Note: the PDK is modified. The flow below ran on ASAP7 with modified .lib files, in which the cells' delays, pin capacitances and power were randomly rescaled. The results are therefore not those of the original ASAP7. The other PDK files (.lef, .gds, wire RC) are unchanged.

$ cat config.mk
export PLATFORM = asap7
export DESIGN_NAME = pipeline_sequencer
export DESIGN_NICKNAME = d
export VERILOG_FILES = /design/src/rtl/cpu_types_pkg.sv /design/src/rtl/load_use_detect.sv /design/src/rtl/pipeline_sequencer.sv
export SDC_FILE = /design/constraint.sdc
export NUM_CORES = 1
export LEC_CHECK = 0
export BUFFER_PORTS_ARGS = -buffer_cell BUFx2_ASAP7_75t_R
export CAP_MARGIN = 15
export CORE_AREA = 1.2 1.2 7.1 7.3
export CORNER = TC
export CTS_CLUSTER_DIAMETER = 20
export DETAILED_ROUTE_END_ITERATION = 10
export DIE_AREA = 0 0 8.3 8.5
export PLACE_DENSITY_LB_ADDON = 0.05
export SLEW_MARGIN = 10
export SYNTH_ARGS = -nofsm -noshare
export SYNTH_HDL_FRONTEND = slang
export SYNTH_HIERARCHICAL = 1
export SYNTH_MINIMUM_KEEP_SIZE = 0
export SYNTH_SLANG_ARGS = --single-unit
export TC_NLDM_LIB_FILES = /design/modified/asap7sc7p5t_AO_RVT_TT_nldm_211120.lib /design/modified/asap7sc7p5t_INVBUF_RVT_TT_nldm_220122.lib /design/modified/asap7sc7p5t_OA_RVT_TT_nldm_211120.lib /design/modified/asap7sc7p5t_SIMPLE_RVT_TT_nldm_211120.lib /design/modified/asap7sc7p5t_SEQ_RVT_TT_nldm_220123.lib
$ cat constraint.sdc
# times in ps, capacitances in fF
create_clock -name CLK -period 464 [get_ports CLK]
set_input_delay 92.8 -clock CLK [delete_from_list [all_inputs] [get_ports CLK]]
set_output_delay 92.8 -clock CLK [all_outputs]
set_load 1 [all_outputs]
$ cat src/rtl/cpu_types_pkg.sv
// Shared CPU types: register index, pipeline sequencer state and the
// per-latch enable/flush control pair used by the sequencer.
package cpu_types_pkg;

  typedef logic [4:0] regbits_t;

  typedef enum logic [1:0] {
    RUN    = 2'd0,
    DWAIT  = 2'd1,
    DRAIN  = 2'd2,
    HALTED = 2'd3
  } pipe_state_t;

  // One pipeline latch control. Inside a latch, flush wins over en.
  typedef struct packed {
    logic en;
    logic flush;
  } latch_ctrl_t;

  localparam latch_ctrl_t LATCH_RUN = '{en: 1'b1, flush: 1'b0};
  localparam latch_ctrl_t LATCH_OFF = '{en: 1'b0, flush: 1'b0};

  localparam int STALL_CNT_W = 16;

endpackage

$ cat src/rtl/load_use_detect.sv
// Load-use hazard detect: the EX-stage load writes a register that the
// ID-stage instruction reads. Register 0 never carries a hazard.
// Ports:
//   ld_ex   - EX instruction is a load
//   wsel_ex - EX destination register
//   rs_id   - ID source register rs
//   rt_id   - ID source register rt
//   luhaz   - hazard present
import cpu_types_pkg::*;

module load_use_detect (
  input  logic     ld_ex,
  input  regbits_t wsel_ex,
  input  regbits_t rs_id,
  input  regbits_t rt_id,
  output logic     luhaz
);

  assign luhaz = ld_ex && (wsel_ex != '0) &&
                 ((wsel_ex == rs_id) || (wsel_ex == rt_id));

endmodule

$ cat src/rtl/pipeline_sequencer.sv
// Pipeline sequencer: PC / latch enable and flush control for a 5-stage
// pipeline, plus HALT drain and a saturating stall-cycle counter.
// Ports:
//   CLK, nRST              - clock, async active-low reset
//   ihit, dhit             - fetch / data access completed this cycle
//   dREN_m, dWEN_m, halt_m - MEM-stage read / write request, HALT
//   brtaken_ex, ld_ex      - EX taken branch, EX load
//   wsel_ex, rs_id, rt_id  - register indices for load-use detect
//   pc_en, *_en, *_flush   - combinational pipeline controls
//   halted, stall_cnt      - registered status
import cpu_types_pkg::*;

module pipeline_sequencer (
  input  logic        CLK,
  input  logic        nRST,
  input  logic        ihit,
  input  logic        dhit,
  input  logic        dREN_m,
  input  logic        dWEN_m,
  input  logic        halt_m,
  input  logic        brtaken_ex,
  input  logic        ld_ex,
  input  regbits_t    wsel_ex,
  input  regbits_t    rs_id,
  input  regbits_t    rt_id,
  output logic        pc_en,
  output logic        ifid_en,
  output logic        ifid_flush,
  output logic        idex_en,
  output logic        idex_flush,
  output logic        exmem_en,
  output logic        exmem_flush,
  output logic        memwb_en,
  output logic        memwb_flush,
  output logic        halted,
  output logic [15:0] stall_cnt
);

  pipe_state_t            r_state;
  logic                   r_halted;
  logic [STALL_CNT_W-1:0] r_stall_cnt;

  pipe_state_t w_next;
  logic        w_pc_en;
  logic        w_dstall;
  logic        w_luhaz;
  latch_ctrl_t w_ifid, w_idex, w_exmem, w_memwb;

  load_use_detect u_lud (
    .ld_ex   (ld_ex),
    .wsel_ex (wsel_ex),
    .rs_id   (rs_id),
    .rt_id   (rt_id),
    .luhaz   (w_luhaz)
  );

  always_comb begin
    w_next   = r_state;
    w_pc_en  = 1'b1;
    w_dstall = 1'b0;
    w_ifid   = LATCH_RUN;
    w_idex   = LATCH_RUN;
    w_exmem  = LATCH_RUN;
    w_memwb  = LATCH_RUN;
    case (r_state)
      HALTED: begin
        w_pc_en = 1'b0;
        w_ifid  = LATCH_OFF;
        w_idex  = LATCH_OFF;
        w_exmem = LATCH_OFF;
        w_memwb = LATCH_OFF;
      end
      DRAIN: begin
        // Last instruction already retired into WB; squash the WB latch.
        w_pc_en       = 1'b0;
        w_ifid        = LATCH_OFF;
        w_idex        = LATCH_OFF;
        w_exmem       = LATCH_OFF;
        w_memwb       = LATCH_OFF;
        w_memwb.flush = 1'b1;
        w_next        = HALTED;
      end
      default: begin // RUN, DWAIT
        // In DWAIT the access is still outstanding until dhit arrives.
        w_dstall = (r_state == DWAIT) ? !dhit : ((dREN_m || dWEN_m) && !dhit);
        if (halt_m) begin
          w_pc_en       = 1'b0;
          w_ifid.flush  = 1'b1;
          w_idex.flush  = 1'b1;
          w_exmem.flush = 1'b1;
          w_next        = DRAIN;
        end else if (w_dstall) begin
          // Freeze up to MEM, insert a bubble into WB.
          w_pc_en       = 1'b0;
          w_ifid.en     = 1'b0;
          w_idex.en     = 1'b0;
          w_exmem.en    = 1'b0;
          w_memwb.flush = 1'b1;
          w_next        = DWAIT;
        end else begin
          w_next = RUN;
          if (brtaken_ex) begin
            // Redirect wins over a pending fetch and over load-use.
            w_ifid.flush = 1'b1;
            w_idex.flush = 1'b1;
          end else if (w_luhaz) begin
            w_pc_en      = 1'b0;
            w_ifid.en    = 1'b0;
            w_idex.flush = 1'b1;
          end else if (!ihit) begin
            w_pc_en      = 1'b0;
            w_ifid.flush = 1'b1;
          end
        end
      end
    endcase
  end

  always_ff @(posedge CLK or negedge nRST) begin
    if (!nRST) begin
      r_state     <= RUN;
      r_halted    <= 1'b0;
      r_stall_cnt <= '0;
    end else begin
      r_state  <= w_next;
      r_halted <= (w_next == HALTED);
      if (!w_pc_en && (r_state == RUN || r_state == DWAIT) && (r_stall_cnt != '1))
        r_stall_cnt <= r_stall_cnt + 1'b1;
    end
  end

  assign pc_en       = w_pc_en;
  assign ifid_en     = w_ifid.en;
  assign ifid_flush  = w_ifid.flush;
  assign idex_en     = w_idex.en;
  assign idex_flush  = w_idex.flush;
  assign exmem_en    = w_exmem.en;
  assign exmem_flush = w_exmem.flush;
  assign memwb_en    = w_memwb.en;
  assign memwb_flush = w_memwb.flush;
  assign halted      = r_halted;
  assign stall_cnt   = r_stall_cnt;

endmodule

$ cat asap7_excerpts/config.mk
# Excerpt of asap7/config.mk
# A value set with ?= is a default, which the design's own settings replace.
export DONT_USE_CELLS          = *x1p*_ASAP7* *xp*_ASAP7*
export DONT_USE_CELLS          += SDF* ICG*
export PLACE_DENSITY ?= 0.60
export MIN_ROUTING_LAYER       ?= M2
export MIN_CLK_ROUTING_LAYER   ?= M4
export MAX_ROUTING_LAYER       ?= M7
$ cat asap7_excerpts/tech.lef
# Excerpt of asap7/lef/asap7_tech_1x_201209.lef
LAYER M2
  TYPE ROUTING ;
  DIRECTION HORIZONTAL ;
  WIDTH 0.018 ;
  PITCH 0.045 0.036 ;
END M2
LAYER M3
  TYPE ROUTING ;
  DIRECTION VERTICAL ;
  PITCH 0.036 ;
  WIDTH 0.018 ;
END M3
LAYER M4
  TYPE ROUTING ;
  DIRECTION HORIZONTAL ;
  PITCH 0.048 ;
  WIDTH 0.024 ;
END M4
LAYER M5
  TYPE ROUTING ;
  DIRECTION VERTICAL ;
  PITCH 0.048 ;
  WIDTH 0.024 ;
END M5
LAYER M6
  TYPE ROUTING ;
  DIRECTION HORIZONTAL ;
  PITCH 0.064 ;
  WIDTH 0.032 ;
END M6
LAYER M7
  TYPE ROUTING ;
  DIRECTION VERTICAL ;
  PITCH 0.064 ;
  WIDTH 0.032 ;
  TYPE ROUTING ;
  DIRECTION VERTICAL ;
END M7
# Excerpt of asap7/lef/asap7sc7p5t_28_R_1x_220121a.lef
SITE asap7sc7p5t
  CLASS CORE ;
  SIZE 0.054 BY 0.270 ;
END asap7sc7p5t
$ cat asap7_excerpts/setRC.tcl
# Excerpt of asap7/setRC.tcl
# Resistance in kohm and capacitance in fF, per um of wire. Final timing uses extracted values instead.
set_layer_rc -layer M2 -resistance 4.62311E-02 -capacitance 1.84542E-01
set_layer_rc -layer M3 -resistance 3.63251E-02 -capacitance 1.53955E-01
set_layer_rc -layer M4 -resistance 2.03083E-02 -capacitance 1.89434E-01
set_layer_rc -layer M5 -resistance 1.93005E-02 -capacitance 1.71593E-01
set_layer_rc -layer M6 -resistance 1.18619E-02 -capacitance 1.76146E-01
set_layer_rc -layer M7 -resistance 1.25311E-02 -capacitance 1.47030E-01
set_wire_rc -signal -resistance 3.23151E-02 -capacitance 1.73323E-01
set_wire_rc -clock -resistance 5.13971E-02 -capacitance 1.44549E-01
$ cat asap7_excerpts/modified/cells.lib
/* modified .lib (not the original values) */
/* Excerpt of the modified library that the flow read. Cells: for some kinds of gate, the type with
   the most instances after synthesis of run 1. It also covers part of the worst setup path after
   layout of run 1. Some of that path's arcs have their delay table, with only the index points near
   the path's slews and loads. Of an arc's conditions, only those that set its delay on the path are
   kept. The other tables are samples, cut to their first index points. All files have the units and
   conditions of the first. Other cells, attributes and tables are omitted. */
/* /design/modified/asap7sc7p5t_AO_RVT_TT_nldm_211120.lib (modified) */
library (asap7sc7p5t_AO_RVT_TT_nldm_211120) {
  delay_model : table_lookup;
  capacitive_load_unit (1,ff);
  leakage_power_unit : "1pW";
  time_unit : "1ps";
  voltage_unit : "1V";
  nom_voltage : 0.7;
  lu_table_template (delay_template_7x7_x1) {
    variable_1 : input_net_transition;
    variable_2 : total_output_net_capacitance;
  }
  cell (AO21x1_ASAP7_75t_R) {
    area : 0.08748;
    leakage_power () {
      value : 177.146;
    }
    pin (Y) {
      direction : output;
      function : "(A1 * A2) + (B)";
      timing () {
        related_pin : "A1";
        timing_sense : positive_unate;
        timing_type : combinational;
        cell_fall (delay_template_7x7_x1) {
          index_1 ("5, 10, 20, 40");
          index_2 ("0.72, 1.44");
          values ( \
            "12.0189, 13.8719", \
            "12.9128, 14.7682", \
            "14.9007, 16.7489", \
            "18.251, 20.1621" \
          );
        }
      }
    }
    pin (A1) {
      direction : input;
      capacitance : 0.428139;
    }
    pin (A2) {
      direction : input;
      capacitance : 0.438915;
    }
    pin (B) {
      direction : input;
      capacitance : 0.439467;
    }
  }
}
/* /design/modified/asap7sc7p5t_INVBUF_RVT_TT_nldm_220122.lib (modified) */
library (asap7sc7p5t_INVBUF_RVT_TT_nldm_211120) {
  lu_table_template (delay_template_7x7_x1) {
    variable_1 : input_net_transition;
    variable_2 : total_output_net_capacitance;
  }
  power_lut_template (power_template_7x7_x1) {
    variable_1 : input_transition_time;
    variable_2 : total_output_net_capacitance;
  }
  cell (BUFx2_ASAP7_75t_R) {
    area : 0.0729;
    pin (Y) {
      direction : output;
      function : "A";
      timing () {
        related_pin : "A";
        timing_sense : positive_unate;
        timing_type : combinational;
        cell_fall (delay_template_7x7_x1) {
          index_1 ("5, 10");
          index_2 ("1.44, 2.88");
          values ( \
            "15.514, 18.0749", \
            "16.9296, 19.5087" \
          );
        }
      }
    }
    pin (A) {
      direction : input;
      capacitance : 0.55565;
    }
  }
  cell (BUFx6f_ASAP7_75t_R) {
    area : 0.1458;
    leakage_power () {
      value : 622.093;
    }
    pin (Y) {
      direction : output;
      function : "A";
    }
    pin (A) {
      direction : input;
      capacitance : 1.25098;
    }
  }
  cell (INVx1_ASAP7_75t_R) {
    area : 0.04374;
    leakage_power () {
      value : 69.0644;
    }
    pin (Y) {
      direction : output;
      function : "!A";
      timing () {
        related_pin : "A";
        timing_sense : negative_unate;
        timing_type : combinational;
        cell_fall (delay_template_7x7_x1) {
          index_1 ("10, 20");
          index_2 ("0.72, 1.44, 2.88");
          values ( \
            "7.86728, 10.3628, 15.1335", \
            "10.3082, 13.6418, 18.7697" \
          );
        }
      }
      internal_power () {
        related_pin : "A";
        rise_power (power_template_7x7_x1) {
          index_1 ("5, 10");
          index_2 ("0.72, 1.44, 2.88");
          values ( \
            "0.115497, 0.118519, 0.120561", \
            "0.110425, 0.113276, 0.114149" \
          );
        }
      }
    }
    pin (A) {
      direction : input;
      capacitance : 0.613729;
    }
  }
}
/* /design/modified/asap7sc7p5t_OA_RVT_TT_nldm_211120.lib (modified) */
library (asap7sc7p5t_OA_RVT_TT_nldm_211120) {
  lu_table_template (delay_template_7x7_x1) {
    variable_1 : input_net_transition;
    variable_2 : total_output_net_capacitance;
  }
  cell (OA211x2_ASAP7_75t_R) {
    area : 0.11664;
    pin (Y) {
      direction : output;
      function : "(A1 * B * C) + (A2 * B * C)";
      timing () {
        related_pin : "A2";
        timing_sense : positive_unate;
        timing_type : combinational;
        cell_rise (delay_template_7x7_x1) {
          index_1 ("10, 20");
          index_2 ("1.44, 2.88");
          values ( \
            "17.7828, 20.5137", \
            "19.7938, 22.5453" \
          );
        }
      }
    }
    pin (A1) {
      direction : input;
      capacitance : 0.444164;
    }
    pin (A2) {
      direction : input;
      capacitance : 0.470386;
    }
    pin (B) {
      direction : input;
      capacitance : 0.358369;
    }
    pin (C) {
      direction : input;
      capacitance : 0.368053;
    }
  }
  cell (OA21x2_ASAP7_75t_R) {
    area : 0.10206;
    leakage_power () {
      value : 158.262;
    }
    pin (Y) {
      direction : output;
      function : "(A1 * B) + (A2 * B)";
    }
    pin (A1) {
      direction : input;
      capacitance : 0.504762;
    }
    pin (A2) {
      direction : input;
      capacitance : 0.532251;
    }
    pin (B) {
      direction : input;
      capacitance : 0.521115;
    }
  }
}
/* /design/modified/asap7sc7p5t_SIMPLE_RVT_TT_nldm_211120.lib (modified) */
library (asap7sc7p5t_SIMPLE_RVT_TT_nldm_211120) {
  lu_table_template (delay_template_7x7_x1) {
    variable_1 : input_net_transition;
    variable_2 : total_output_net_capacitance;
  }
  power_lut_template (power_template_7x7_x1) {
    variable_1 : input_transition_time;
    variable_2 : total_output_net_capacitance;
  }
  cell (AND3x1_ASAP7_75t_R) {
    area : 0.08748;
    pin (Y) {
      direction : output;
      function : "(A * B * C)";
      timing () {
        related_pin : "C";
        timing_sense : positive_unate;
        timing_type : combinational;
        cell_fall (delay_template_7x7_x1) {
          index_1 ("5, 10");
          index_2 ("0.72, 1.44");
          values ( \
            "14.765, 17.385", \
            "16.548, 19.1588" \
          );
        }
      }
    }
    pin (A) {
      direction : input;
      capacitance : 0.536677;
    }
    pin (B) {
      direction : input;
      capacitance : 0.503244;
    }
    pin (C) {
      direction : input;
      capacitance : 0.502584;
    }
  }
  cell (AND5x1_ASAP7_75t_R) {
    area : 0.11664;
    leakage_power () {
      value : 140.663;
    }
    pin (Y) {
      direction : output;
      function : "(A * B * C * D * E)";
      timing () {
        related_pin : "D";
        timing_sense : positive_unate;
        timing_type : combinational;
        cell_rise (delay_template_7x7_x1) {
          index_1 ("5, 10");
          index_2 ("5.76, 11.52, 23.04");
          values ( \
            "58.3396, 81.1631, 125.465", \
            "59.4035, 82.2281, 126.518" \
          );
        }
      }
    }
    pin (A) {
      direction : input;
      capacitance : 0.469063;
    }
    pin (B) {
      direction : input;
      capacitance : 0.425572;
    }
    pin (C) {
      direction : input;
      capacitance : 0.424728;
    }
    pin (D) {
      direction : input;
      capacitance : 0.426037;
    }
    pin (E) {
      direction : input;
      capacitance : 0.459572;
    }
  }
  cell (NAND2x1_ASAP7_75t_R) {
    area : 0.08748;
    leakage_power () {
      value : 96.7096;
    }
    pin (Y) {
      direction : output;
      function : "(!A) + (!B)";
      timing () {
        related_pin : "A";
        timing_sense : negative_unate;
        timing_type : combinational;
        cell_rise (delay_template_7x7_x1) {
          index_1 ("5, 10, 20");
          index_2 ("0.72, 1.44");
          values ( \
            "8.82053, 11.3401", \
            "10.2786, 12.8809", \
            "13.3881, 15.9413" \
          );
        }
      }
    }
    pin (A) {
      direction : input;
      capacitance : 0.742637;
    }
    pin (B) {
      direction : input;
      capacitance : 0.742748;
    }
  }
  cell (NOR2x1_ASAP7_75t_R) {
    area : 0.08748;
    leakage_power () {
      value : 86.1659;
    }
    pin (Y) {
      direction : output;
      function : "(!A * !B)";
      timing () {
        related_pin : "A";
        timing_sense : negative_unate;
        timing_type : combinational;
        cell_rise (delay_template_7x7_x1) {
          index_1 ("5, 10, 20");
          index_2 ("0.72, 1.44, 2.88");
          values ( \
            "6.64724, 8.65669, 12.6153", \
            "7.72415, 9.74946, 13.7287", \
            "9.43397, 11.6876, 15.6882" \
          );
        }
      }
    }
    pin (A) {
      direction : input;
      capacitance : 0.911238;
    }
    pin (B) {
      direction : input;
      capacitance : 0.925634;
    }
  }
  cell (OR3x1_ASAP7_75t_R) {
    area : 0.08748;
    leakage_power () {
      value : 145.216;
    }
    pin (Y) {
      direction : output;
      function : "(A) + (B) + (C)";
      timing () {
        related_pin : "A";
        timing_sense : positive_unate;
        timing_type : combinational;
        cell_rise (delay_template_7x7_x1) {
          index_1 ("5, 10, 20");
          index_2 ("0.72, 1.44, 2.88");
          values ( \
            "9.57938, 11.7828, 15.9701", \
            "10.7859, 12.9851, 17.1791", \
            "12.8559, 15.0605, 19.259" \
          );
        }
      }
    }
    pin (A) {
      direction : input;
      capacitance : 0.609254;
    }
    pin (B) {
      direction : input;
      capacitance : 0.569654;
    }
    pin (C) {
      direction : input;
      capacitance : 0.569948;
    }
  }
  cell (TIEHIx1_ASAP7_75t_R) {
    area : 0.04374;
    leakage_power () {
      value : 0.973285;
    }
    pin (H) {
      direction : output;
      function : "1";
    }
  }
  cell (XNOR2x2_ASAP7_75t_R) {
    area : 0.16038;
    leakage_power () {
      value : 385.555;
    }
    pin (Y) {
      direction : output;
      function : "(A * B) + (!A * !B)";
      timing () {
        related_pin : "A";
        timing_sense : negative_unate;
        timing_type : combinational;
        when : "!B";
        cell_rise (delay_template_7x7_x1) {
          index_1 ("10, 20");
          index_2 ("1.44, 2.88");
          values ( \
            "21.496, 23.8455", \
            "23.295, 25.642" \
          );
        }
      }
      internal_power () {
        related_pin : "B";
        when : "!A";
        rise_power (power_template_7x7_x1) {
          index_1 ("5, 10");
          index_2 ("1.44, 2.88, 5.76");
          values ( \
            "0.631701, 0.641812, 0.651748", \
            "0.626594, 0.636286, 0.645858" \
          );
        }
      }
    }
    pin (A) {
      direction : input;
      capacitance : 0.933749;
    }
    pin (B) {
      direction : input;
      capacitance : 0.902734;
    }
  }
}
/* /design/modified/asap7sc7p5t_SEQ_RVT_TT_nldm_220123.lib (modified) */
library (asap7sc7p5t_SEQ_RVT_TT_nldm_220123) {
  lu_table_template (delay_template_7x7) {
    variable_1 : input_net_transition;
    variable_2 : total_output_net_capacitance;
  }
  power_lut_template (passive_power_template_7x1) {
    variable_1 : input_transition_time;
  }
  cell (DFFASRHQNx1_ASAP7_75t_R) {
    area : 0.37908;
    leakage_power () {
      value : 300.097;
    }
    pin (QN) {
      direction : output;
      function : "IQN";
      timing () {
        related_pin : "CLK";
        timing_sense : non_unate;
        timing_type : rising_edge;
        cell_rise (delay_template_7x7) {
          index_1 ("5, 10");
          index_2 ("0.72, 1.44, 2.88");
          values ( \
            "58.9789, 64.9435, 74.7518", \
            "60.9623, 66.9249, 76.74" \
          );
        }
      }
    }
    pin (CLK) {
      direction : input;
      capacitance : 0.36569;
      internal_power () {
        when : "(!D * !RESETN * !SETN * !QN)";
        rise_power (passive_power_template_7x1) {
          index_1 ("5, 10");
          values ( \
            "0.275024, 0.272031" \
          );
        }
      }
    }
    pin (D) {
      direction : input;
      capacitance : 0.443726;
    }
    pin (RESETN) {
      direction : input;
      capacitance : 0.584434;
    }
    pin (SETN) {
      direction : input;
      capacitance : 0.852766;
    }
    ff (IQN,IQNN) {
      clear : "!SETN";
      clocked_on : "CLK";
      next_state : "!D";
      preset : "!RESETN";
    }
  }
}
# results with the modified .lib
* Word-level counts from Yosys, hierarchy flattened
Index checks and enable logic that the tools add are counted.
Storage, ports and cells: register bits 19
Operators by class: add/sub/neg operators 1, equality and inequality tests 7, muxes and demuxes 33, reduce and logical (&&, ||, !) cells 13
Operators by type and width (number):
- two-way mux 1 bit | 27
- adder 16 x 1 -> 16 bit (second input constant) | 1
- inequality test 16 bit (second input constant) | 1
- equality test 5 bit | 2
- two-way mux 2 bit | 4
- equality test 2 bit (second input constant) | 3
- logical AND 1 bit | 5
- nonzero test 5 bit | 1
- case mux 2 bit (2 select lines) | 1
- logical OR 1 bit | 3
- equality test 2 x 1 -> 1 bit (second input constant) | 1
- logical NOT 1 bit | 2
- logical NOT 2 bit | 1
- case mux 1 bit (2 select lines) | 1
- OR reduction 2 bit | 1

* Longest topological paths before layout
Gate-level depths: netlist of run 1.
word-level depth 11, mapped depth 10

* Hierarchy
Netlist of run 1, hierarchy kept.
Modules (own cells, without submodules):
- pipeline_sequencer | instances 1, cells each 107, area each 15.615 um^2, sequential area each 7.203 um^2
- load_use_detect | instances 1, cells each 15, area each 2.289 um^2, sequential area each 0.000 um^2

* Least setup slack after synthesis of run 1
Ideal clock, no wire load.
path type input to register, start point input wsel_ex[3], end point register r_stall_cnt[2], in the netlist stall_cnt[2], data arrival time 292.9 ps, data required time 442.9 ps, path slack 150.0 ps, cell stages on the path 10, cell sequence XNOR2x2 > AND5x1 > OA211x2 > BUFx6f > INVx1 > AOI211x1 > NOR3x1 > BUFx2 > OR4x1 > XNOR2x2
Between the ends: longest elaborated chain between the ends 11
RTL lines:
- start: declaration | line pipeline_sequencer.sv:23 | input regbits_t wsel_ex,
- equality test 5 bit or nonzero test 5 bit (tied branches) | line load_use_detect.sv:20, load_use_detect.sv:19
- logical OR 1 bit or logical AND 1 bit (tied branches) | line load_use_detect.sv:20, load_use_detect.sv:19
- logical AND 1 bit (*) | line load_use_detect.sv:19 | assign luhaz = ld_ex && (wsel_ex != '0) &&
- named net w_luhaz | line pipeline_sequencer.sv:46 | logic w_luhaz;
- two-way mux 1 bit (*) | line pipeline_sequencer.sv:106 | end else if (w_luhaz) begin
- two-way mux 1 bit (*) | line pipeline_sequencer.sv:102 | if (brtaken_ex) begin
- two-way mux 1 bit (*) | line pipeline_sequencer.sv:92 | end else if (w_dstall) begin
- two-way mux 1 bit (*) | line pipeline_sequencer.sv:86 | if (halt_m) begin
- two-way mux 1 bit (*) | line pipeline_sequencer.sv:65 | case (r_state)
- logical NOT 1 bit (*) | line pipeline_sequencer.sv:127 | if (!w_pc_en && (r_state == RUN || r_state == DWAIT) && (r_stall_cnt != '1))
- logical AND 1 bit (*) (2 in a row) | line pipeline_sequencer.sv:127
- end signal: assignment | line pipeline_sequencer.sv:128 | r_stall_cnt <= r_stall_cnt + 1'b1;
- end: declaration | line pipeline_sequencer.sv:41 | logic [STALL_CNT_W-1:0] r_stall_cnt;
The timed path passes the listed nets; every way through them passes the cells marked *. A chain may end at the register's enable or synchronous reset.

* Final worst setup path of run 1
start point input wsel_ex[3], end point output pc_en
Between the ends: longest elaborated chain between the ends 8
RTL lines:
- equality test 5 bit or nonzero test 5 bit (tied branches) | line load_use_detect.sv:20, load_use_detect.sv:19
- logical OR 1 bit or logical AND 1 bit (tied branches) | line load_use_detect.sv:20, load_use_detect.sv:19
- logical AND 1 bit (*) | line load_use_detect.sv:19
- named net w_luhaz | line pipeline_sequencer.sv:46
- two-way mux 1 bit (*) | line pipeline_sequencer.sv:106
- two-way mux 1 bit (*) | line pipeline_sequencer.sv:102
- two-way mux 1 bit (*) | line pipeline_sequencer.sv:92
- two-way mux 1 bit (*) | line pipeline_sequencer.sv:86
- two-way mux 1 bit (*) | line pipeline_sequencer.sv:65
- end: declaration | line pipeline_sequencer.sv:26 | output logic pc_en,
Marked as above.

* Cells and area after synthesis of run 1, for the excerpt's cell types
Cells by type:
- INVx1 | number 21, area 0.919 um^2
- DFFASRHQNx1 | number 19, area 7.203 um^2
- XNOR2x2 | number 13, area 2.085 um^2
- OR3x1 | number 10, area 0.875 um^2
- OA21x2 | number 6, area 0.612 um^2
- NOR2x1 | number 6, area 0.525 um^2
- AND5x1 | number 3, area 0.350 um^2
- AO21x1 | number 3, area 0.262 um^2
- BUFx6f | number 2, area 0.292 um^2
- AND3x1 | number 2, area 0.175 um^2
- BUFx2 | number 2, area 0.146 um^2
- OA211x2 | number 1, area 0.117 um^2
- NAND2x1 | number 1, area 0.087 um^2
- TIEHIx1 | number 1, area 0.044 um^2
- other types (13) | number 32, area 4.214 um^2
- all cells | number 122, area 17.904 um^2

* Cell delays on the worst setup path of the routed design of run 1
Extracted parasitics: loads include the wires, and delays are computed at the effective capacitance, not at the whole load.
Launch: path type input to output, arrival at the input port 92.8 ps
Arc by arc:
- BUFx2 | arc A to Y, edge in and out fall to fall, wire delay to the input 0.0 ps, input slew 0.1 ps, fanout 3, load 2.71 fF, cell delay 16.2 ps
- XNOR2x2 | arc A to Y, edge in and out fall to rise, wire delay to the input 0.3 ps, input slew 11.9 ps, fanout 1, load 0.60 fF, cell delay 20.5 ps
- AND5x1 | arc D to Y, edge in and out rise to rise, wire delay to the input 0.1 ps, input slew 6.3 ps, fanout 1, load 0.56 fF, cell delay 38.0 ps
- OA211x2 | arc A2 to Y, edge in and out rise to rise, wire delay to the input 0.0 ps, input slew 14.7 ps, fanout 3, load 2.42 fF, cell delay 20.5 ps
- INVx1 | arc A to Y, edge in and out rise to fall, wire delay to the input 0.3 ps, input slew 12.4 ps, fanout 3, load 1.84 fF, cell delay 12.4 ps
- AO21x1 | arc A1 to Y, edge in and out fall to fall, wire delay to the input 0.1 ps, input slew 16.0 ps, fanout 1, load 0.58 fF, cell delay 13.7 ps
- AND3x1 | arc C to Y, edge in and out fall to fall, wire delay to the input 0.0 ps, input slew 5.4 ps, fanout 1, load 0.74 fF, cell delay 15.0 ps
- BUFx2 | arc A to Y, edge in and out fall to fall, wire delay to the input 0.1 ps, input slew 8.2 ps, fanout 1, load 1.19 fF, cell delay 15.9 ps
At the end point: data arrival time 246.1 ps, data required time 371.2 ps, path slack 125.1 ps

# results with the modified .lib
==> out/metrics.yaml, run 1 <==
setup_path:
  ff2ff_path_depth: 5
  cp_slowest_cell: "AND5x1"
  criticalPathCategory: "in -> out"
  cp_max_fo: 3
  critPathMostFrequentCell: "BUFx2"
  endpoint_kind: "primary output"
  r2r_slack_ps: 190
  r2r_start: "stall_cnt[0]"
  reg2reg_to: "stall_cnt[13]"
  worstPathRequired_ps: 371
  worstPathCellList: "BUFx2, XNOR2x2, AND5x1, OA211x2, INVx1, AO21x1, AND3x1, BUFx2"
  cpPeakStageDelay_ps: 38
  critPathLaunchType: "input pin"
  crit_arrival_ps: 246
clock_network:
  htreeDepth: 1
  clkSinkCount: 19
  ctsHoldBuffers: 0
  clk_pin_slew_ps: 24
  post_cts_resized: 0
  clk_path_buf_depth: 2
  cts_tree: "done"
  cts_buffers: 3
  post_cts.repair.setup_buffers: 0
  clk_latency_ps: 36
  root_buffer: "BUFx2"
yosys:
  yosysTopAreaCellShare: 0.402
  netlist_instances: 122
  avgSynthCellArea_um2: 0.147
  ys_warn_count: 33
  synth_area_um2: 17.9
  yosysSeqAreaShare: 0.402
  synth.area.top_cells: "DFFASRHQNx1 (40%), XNOR2x2 (12%), XNOR2x1 (6.8%)"
  synth_cell_types: 27
  netlist.top_cell.by_area: "DFFASRHQNx1"
  ys_ff_latch: 19
die:
  die_w_um: 8.30
  die_h_um: 8.50
  ioPinCount: 50
  start_util: 0.517
  design.core.area_um2: 34.6
  rows: 22
  die_area_um2: 70.6
run:
  drv_cap: 0
placed_design:
  place_congestion: 0.513
  portBuffers: 49
  place_hpwl_um: 285
  postPlaceCellArea_um2: 23.1
power_and_ir_drop:
  power.share.clock: 0.301
  intPower_w: 0.0000707
  leakagePower_nw: 23.4
  ir_worst_vdd_mv: 3.28
  p_sw_w: 0.0000226
  power_frac_seq: 0.471
  swShare: 0.242
  p_comb_frac: 0.229
  power_w: 0.0000933
  p_per_area_nw_per_um2: 3980
timing:
  holdWs_ps: 47.3
  worst_pin_slew_ps: 70.0
  fmax_mhz: 2950
  final.setup.tns_ps: 0
  finalCriticalPeriod_ps: 339
  maxSlewViolCount: 0
  slew-limit-headroom: 0.781
  rsz0062_at_grt: "false"
  fin_crit_sh: 0.730
  skew_ps: 2.91
  setup_viol: 0
  hold_violations: 0
global_routing:
  first_global_vias: 1387
  grt_max_degree: 20
  grt_pass1_wl_um: 573
  gr-total-overflow: 0
  grt.total_usage: 0.0633
drt:
  first_pass_iters: 4
  drt-total-wl_um: 329
  drc: 0
  num_vias: 1279
  drtIter0Drc: 8
  wire_per_inst_um: 1.41
  via_per_inst: 5.49
  postRouteAntennaNets: 0
layout:
  fin_area_um2: 23.4
  antenna_cells: 0
  area_growth_pct: 30.9
  final_layout_size_suffix_gt1_frac: 0.418
  multiInputGateArea_um2: 9.30
  num-nets-final: 214
  nFillCells: 187
  register_area_um2: 7.20
hold_path:
  min_path_type: "in -> async"
status:
  status: "finished clean"
-- layer usage --
layer	wire [um]	global-route usage
M4	49	0.0420
M7	0	0
M2	107	0.111
M6	0	0
M3	156	0.129
M5	15	0.0289
-- state kept, by name (all words and copies together) (netlist names) --
| register | count |
|---|---|
| r_state | 2 |
| stall_cnt | 16 |
| halted | 1 |
-- power by group through the flow --
| stage | Combinational [W] | Sequential, W | Clock [W] |
|---|---|---|---|
| floorplan | 0.0000119 | 0.0000448 | 0 |
| finish | 0.0000213 | 0.0000439 | 0.0000280 |
| CTS | 0.0000215 | 0.0000439 | 0.0000288 |
| detailed placement | 0.0000214 | 0.0000451 | 0 |
| global route | 0.0000225 | 0.0000441 | 0.0000301 |
| global placement | 0.0000212 | 0.0000451 | 0 |
-- worst max-delay path: cells and delay by family --
kind | cells | cell delay (ps)
XOR/XNOR | 1 | 20
AND/OR/NAND/NOR | 2 | 53
AO/OA/AOI/OAI | 2 | 34
buffers and inverters | 3 | 45
-- synthesized netlist by cell type --
master / number
INVx1: 21
DFFASRHQNx1: 19
XNOR2x2: 13
OR3x1: 10
OR4x1: 7
XNOR2x1: 7
NOR2x1: 6
OA21x2: 6
OR5x1: 4
AND5x1: 3
AO21x1: 3
AND2x2: 2
AND3x1: 2
AOI211x1: 2
AOI21x1: 2
BUFx2: 2
BUFx6f: 2
NOR3x1: 2
AND2x4: 1
AND4x1: 1
NAND2x1: 1
NOR2x2: 1
OA211x2: 1
OAI21x1: 1
OR2x2: 1
OR5x2: 1
TIEHIx1: 1
-- worst max-delay path by stage --
| stage | from | endpoint |
|---|---|---|
| final | wsel_ex[3] | pc_en |
| after global routing | wsel_ex[3] | pc_en |
| after CTS | wsel_ex[3] | pc_en |
| after detailed placement | wsel_ex[3] | pc_en |
| after global placement | wsel_ex[3] | pc_en |
| after floorplan | wsel_ex[3] | stall_cnt[2] |
-- metrics by stage --
| step | util | setup slack [ps] | std cells |
|---|---|---|---|
| global route | 0.677 | 120 | 233 |
| global placement | 0.667 | 127 | 229 |
| finish | 0.677 | 125 | 233 |
| CTS | 0.677 | 125 | 233 |
| floorplan | - | 150 | 140 |
| detailed placement | 0.667 | 126 | 229 |
-- cells in the final DEF (no fill, tap or decap), drive strengths merged --
cell type,Yosys,final
BUF,4,53
INV,21,21
XNOR2,20,20
DFFASRHQN,19,19
TIEHI,1,19
OR3,10,10
OR4,7,7
NOR2,7,7
OA21,6,6
OR5,5,5
AO21,3,3
AND5,3,3
AND2,3,3
AND3,2,2
AOI211,2,2
NOR3,2,2
AOI21,2,2
NAND2,1,1
AND4,1,1
OR2,1,1
OAI21,1,1
OA211,1,1
-- layout make-up --
type / instances / area share
Multi-Input combinational cell: 77 / 0.397
Clock buffer: 4 / 0.0143
Sequential cell: 19 / 0.307
Inverter: 21 / 0.0392
Tap cell: 44 / 0.0547
Timing Repair Buffer: 49 / 0.152
Tie cell: 19 / 0.0354
-- kinds of logic (layout without fill, tap and decap cells) --
kind of cell | count (synthesis) | count (layout) | share of synthesized area
XOR/XNOR | 20 | 20 | 0.185
AO/OA/AOI/OAI | 15 | 15 | 0.0945
AND/OR/NAND/NOR | 42 | 42 | 0.240
flip-flops | 19 | 19 | 0.402
other | 1 | 19 | 0.00244
buffers and inverters | 25 | 74 | 0.0757
(Power assumes the default switching activity.)
==> inputs of run 2 (changes only) <==
CORE_AREA = 1.2 1.2 7.3 7.5   (was 1.2 1.2 7.1 7.3)
DIE_AREA = 0 0 8.5 8.7   (was 0 0 8.3 8.5)
clock period = 320 ps   (was 464 ps; I/O delays follow)
# results with the modified .lib
==> run 2 against run 1 <==
  * Count of clock-buffer cells in the layout is the same
  * Total power grew 47%
  * Hold slack lost 30 ps
  * Core utilization shrank 2.2 points
  * Setup slack lost 100 ps
  * Register-to-register slack lost 130 ps
  * Critical path depth shrank 3
  * Via count grew 4.1%
  * Clock skew shrank 0.089 ps
  * Final area grew 0.37%
  * Largest power group unchanged
==> out/metrics.yaml, run 2 (synthesized netlist as in run 1, its figures left out) <==
status:
  status: "finished clean"
layout:
  multiInputGateArea_um2: 9.30  # unchanged
  register_area_um2: 7.20  # unchanged
  fin_area_um2: 23.5  # +0.37%
  largest_register_ffs: 16  # unchanged
  final_layout_size_suffix_gt1_frac: 0.421  # +0.00306
  fin_util: 0.655  # -0.0217
  nFillCells: 210  # +12%
  antenna_cells: 0  # unchanged
  area_growth_pct: 31.4
  layout.cells.most_common: "BUFx2"
  num-nets-final: 215  # +0.47%
  final_cell_mix: "BUFx2 (52), INVx1 (21), DFFASRHQNx1 (19), TIEHIx1 (19), XNOR2x2 (13)"
timing:
  finalCriticalPeriod_ps: 298
  fin_crit_sh: 0.931
  setup_viol: 0  # unchanged
  slew-limit-headroom: 0.783  # +0.00190
  holdWs_ps: 17.1  # -30.3 ps
  hold_violations: 0  # unchanged
  final.setup.tns_ps: 0  # unchanged
  maxSlewViolCount: 0  # unchanged
  rsz0062_at_grt: "false"
  fmax_mhz: 3360
  skew_ps: 2.82  # -0.0886 ps
  worst_pin_slew_ps: 69.4  # -0.607 ps
clock_network:
  htreeDepth: 1  # unchanged
  cts_buffers: 3  # unchanged
  clkSinkCount: 19  # unchanged
  post_cts_resized: 0  # unchanged
  root_buffer: "BUFx2"
  clk_latency_ps: 38  # about the same
  cts_tree: "done"
  clk_path_buf_depth: 2  # unchanged
  post_cts.repair.setup_buffers: 0  # unchanged
  ctsHoldBuffers: 0  # unchanged
  clk_pin_slew_ps: 25  # about the same
setup_path:
  worstPathCellList: "AND2x2, NOR2x1, INVx1, OA21x2, BUFx2"
  path_buf_inv: 2  # -1
  endpoint_kind: "primary output"
  critical-path-top-delay-family: "flip-flops"
  crit_arrival_ps: 234  # -12 ps
  cp_max_fo: 7  # +4
  worstPathRequired_ps: 256  # -115 ps
  criticalPathCategory: "reg -> out"
  cp.depth: 5  # -3
  critPathLaunchType: "register"
  cpPeakStageDelay_ps: 94  # +56 ps
  cp_slowest_cell: "DFFASRHQNx1"
  ff2ff_path_depth: 5  # unchanged
placed_design:
  place_congestion: 0.489  # -4.7%
  place_hpwl_um: 298  # +4.3%
  portBuffers: 49  # unchanged
  postPlaceCellArea_um2: 23.2  # +0.38%
global_routing:
  m4_usage: 0.0347  # -0.00726
  grt_max_degree: 20  # unchanged
  first_global_vias: 1400  # +0.94%
  gr-total-overflow: 0  # unchanged
  grt_pass1_wl_um: 593  # +3.5%
  m3_usage: 0.118  # -0.0110
  grt_use_m2: 0.119  # +0.00816
  grt.total_usage: 0.0628  # -0.000447
  grt_busiest_layer: "M2"
drt:
  wire_per_inst_um: 1.51  # +7.1%
  drt-total-wl_um: 354  # +7.6%
  drc: 0  # unchanged
  via_per_inst: 5.69  # +3.7%
  num_vias: 1332  # +4.1%
  drtIter0Drc: 46  # +38
  postRouteAntennaNets: 0  # unchanged
  first_pass_iters: 3  # -1
hold_path:
  min_path_type: "in -> async"
power_and_ir_drop:
  power_w: 0.000137  # +47%
  ir_worst_vdd_mv: 1.91  # -42%
  leakagePower_nw: 23.6  # +0.72%
  p_per_area_nw_per_um2: 5840  # +47%
die:
  start_util: 0.498  # -0.0185
  ioPinCount: 50  # unchanged
  die_w_um: 8.50  # +2.4%
  die_h_um: 8.70  # +2.4%
  rows: 22  # unchanged
  die_area_um2: 74.0  # +4.8%
  design.core.area_um2: 35.9  # +3.7%
run:
  drv_cap: 0  # unchanged
==> run 2: where the power goes <==
group	leakage, nW	switching [W]	internal, W
logic	19.4	0.0000118	0.0000199
registers	3.70	0.00000283	0.0000605
clock network	0.518	0.0000198	0.0000225
total	23.6	0.0000345	0.000103
==> run 2: final timing paths <==
path                               startpoint             to  slack, ps
worst max-delay path               r_state[1]        ifid_en         22
worst min-delay path                     nRST   stall_cnt[9]         17
worst max register to register   stall_cnt[1]  stall_cnt[13]         56
worst min register to register  stall_cnt[14]  stall_cnt[14]         71
max in group asynchronous                nRST   stall_cnt[3]        282
min in group CLK                       halt_m     r_state[1]         35
==> run 2: per-stage QoR <==
stage / cells / worst slack (ps)
2_1_floorplan: 140 / 34.8
3_3_place_gp: 230 / 24.7
3_5_place_dp: 230 / 20.1
4_1_cts: 234 / 19.8
5_1_grt: 234 / 8.82
6_report: 234 / 22.1
==> run 2: metal layers <==
metal | share of wire | wire, um
M7 | 0 | 0
M5 | 0.10 | 36
M3 | 0.47 | 168
M2 | 0.32 | 114
M4 | 0.099 | 35
M6 | 0 | 0
==> run 2: cell type report <==
| cell class | instances | area share |
|---|---|---|
| tap | 44 | 0.0545 |
| clock buffer | 4 | 0.0143 |
| tie | 19 | 0.0353 |
| timing repair buffer | 50 | 0.156 |
| multi-input combinational | 77 | 0.395 |
| inverter | 21 | 0.0390 |
| sequential | 19 | 0.306 |
==> inputs of run 3 (changes only) <==
PLACE_DENSITY_LB_ADDON = 0.1   (was 0.05)
clock period = 285 ps   (was 320 ps; I/O delays follow)
# results with the modified .lib
==> run 3 against run 2 <==
  * Via count grew 0.23%
  * Sequential power increased by 12%
  * Sequential share of layout area down 0.74 points
  * Final area grew 2.5%
  * Critical path depth grew 4
  * Highest routed layer unchanged
==> out/metrics.yaml, run 3 (synthesized netlist as in run 1, its figures left out) <==
global_routing:
  first_global_vias: 1360  # -2.9%
  grt_max_degree: 20  # unchanged
  gr-total-overflow: 0  # unchanged
  grt_pass1_wl_um: 570  # -3.9%
  grt.total_usage: 0.0592  # -0.00364
setup_path:
  worstPathRequired_ps: 228  # -28 ps
  reg2reg_to: "stall_cnt[0]"
  path_buf_inv: 4  # +2
  r2r_slack_ps: 33  # -22 ps
  cp_max_fo: 3  # -4
  critPathLaunchType: "input pin"
  critical-path-top-delay-family: "buffers and inverters"
  crit_arrival_ps: 218  # -15 ps
  endpoint_kind: "primary output"
  critPathMostFrequentCell: "BUFx2"
  worstPathCellList: "BUFx2, XNOR2x2, AND5x1, OA211x2, INVx1, BUFx3, AO21x1, AND3x1, BUFx2"
  ff2ff_path_depth: 7  # +2
  r2r_start: "r_state[1]"
  criticalPathCategory: "in -> out"
  cp_slowest_cell: "AND5x1"
  cpPeakStageDelay_ps: 38  # -56 ps
placed_design:
  place_hpwl_um: 293  # -1.7%
  place_congestion: 0.484  # -0.96%
  portBuffers: 49  # unchanged
  dp.cells: 235  # +2.2%
  postPlaceCellArea_um2: 23.6  # +1.9%
layout:
  fin_area_um2: 24.1  # +2.5%
  finalNonFillerCells: 240  # +2.6%
  layout.cells.most_common: "BUFx2"
  final_layout_size_suffix_gt1_frac: 0.439  # +0.0177
  antenna_cells: 0  # unchanged
  area_growth_pct: 34.7
  final_cell_mix: "BUFx2 (52), INVx1 (21), DFFASRHQNx1 (19), TIEHIx1 (19), XNOR2x2 (13)"
  nFillCells: 203  # -3.3%
  num-nets-final: 221  # +2.8%
  largest_register_ffs: 16  # unchanged
power_and_ir_drop:
  p_per_area_nw_per_um2: 6410  # +9.8%
  p_sw_w: 0.0000380  # +10%
  p_comb_frac: 0.239  # +0.008
  swShare: 0.246  # -0.00506
  ir_worst_vdd_mv: 2.32  # +21%
  leakagePower_nw: 25.5  # +8.1%
  power_frac_seq: 0.458  # -0.003
  intPower_w: 0.000117  # +13%
  power.share.clock: 0.302  # -0.006
die:
  die_w_um: 8.50  # unchanged
  die_area_um2: 74.0  # unchanged
  ioPinCount: 50  # unchanged
  die_h_um: 8.70  # unchanged
  rows: 22  # unchanged
  start_util: 0.498  # unchanged
  design.core.area_um2: 35.9  # unchanged
timing:
  fin_crit_sh: 0.967
  fmax_mhz: 3630
  skew_ps: 3.28  # +0.457 ps
  rsz0062_at_grt: "false"
  slew-limit-headroom: 0.814  # +0.0306
  worst_pin_slew_ps: 59.7  # -9.79 ps
  setup_viol: 0  # unchanged
  finalCriticalPeriod_ps: 275
  maxSlewViolCount: 0  # unchanged
  hold_violations: 0  # unchanged
clock_network:
  cts_buffers: 3  # unchanged
  clk_pin_slew_ps: 25  # about the same
  root_buffer: "BUFx2"
  htreeDepth: 1  # unchanged
  clk_path_buf_depth: 2  # unchanged
  clk_latency_ps: 37  # about the same
  ctsHoldBuffers: 0  # unchanged
  clkSinkCount: 19  # unchanged
  cts_tree: "done"
drt:
  wire_per_inst_um: 1.43  # -5.5%
  num_vias: 1335  # +0.23%
  first_pass_iters: 3  # unchanged
  via_per_inst: 5.56  # -2.3%
  postRouteAntennaNets: 0  # unchanged
  drtIter0Drc: 16  # -65%
  drt-total-wl_um: 343  # -3.1%
  drc: 0  # unchanged
hold_path:
  min_path_type: "in -> async"
run:
  drv_cap: 0  # unchanged
status:
  status: "finished clean"
==> run 3: cell count changes in the layout (fill, tap and decap cells not counted) <==
cell    delta
BUFx3      +6
AND2x2     -1
AND2x4     +1
==> run 3: cell type report <==
cell class | instances | area, um^2 | area share
repair buffers | 56 | 4.18 | 0.174
inverters | 21 | 0.919 | 0.0381
flip-flops and latches | 19 | 7.20 | 0.299
tie cells | 19 | 0.831 | 0.0345
clock buffers | 4 | 0.335 | 0.0139
well taps | 44 | 1.28 | 0.0532
multi-input cells | 77 | 9.36 | 0.388
==> run 3: through the flow <==
stage | power [W] | TNS [ps] | hold WS [ps] | utilization | worst slack (ps)
after floorplan | 0.0000923 | 0 | 32.7 | - | 6.80
after global placement | 0.000110 | -0.739 | 58.2 | 0.658 | -0.739
after detailed placement | 0.000110 | -6.24 | 58.7 | 0.658 | -4.43
after CTS | 0.000156 | 0 | 11.6 | 0.670 | 5.86
after global routing | 0.000160 | 0 | 10.2 | 0.671 | 1.03
final | 0.000155 | 0 | 11.2 | 0.671 | 9.51
==> run 3: how the worst max path moves through the flow <==
stage          startpoint      endpoint  slack, ps  depth (start not counted)
2_1_floorplan  wsel_ex[3]  stall_cnt[2]          7                         10
3_3_place_gp   wsel_ex[3]  stall_cnt[1]       -0.7                         10
3_5_place_dp   wsel_ex[3]  stall_cnt[1]         -4                         10
4_1_cts        r_state[1]    idex_flush          6                          5
5_1_grt        r_state[1]    idex_flush          1                          5
6_report       wsel_ex[3]         pc_en         10                          9
==> run 3: power by group through the flow <==
stage / Sequential (W) / Combinational [W] / Clock, W
floorplan: 0.0000730 / 0.0000193 / 0
global placement: 0.0000728 / 0.0000368 / 0
detailed placement: 0.0000729 / 0.0000371 / 0
CTS: 0.0000709 / 0.0000372 / 0.0000474
global route: 0.0000711 / 0.0000389 / 0.0000498
finish: 0.0000709 / 0.0000370 / 0.0000468
==> run 3: repair_timing <==
action                     in CTS  in global routing
setup endpoints to repair       3                  3
hold endpoints to repair        0                  0
resized for setup               0                  1
pin swaps                       0                  1
setup buffers                   1                  0
==> run 3: layer usage <==
| layer | vias to the layer above | track usage | wire (um) |
|---|---|---|---|
| M7 | - | 0 | 0 |
| M6 | 0 | 0 | 0 |
| M3 | 83 | 0.113 | 159 |
| M1 | 529 | - | - |
| M5 | 0 | 0.0314 | 30 |
| M4 | 35 | 0.0272 | 32 |
| M2 | 688 | 0.120 | 121 |
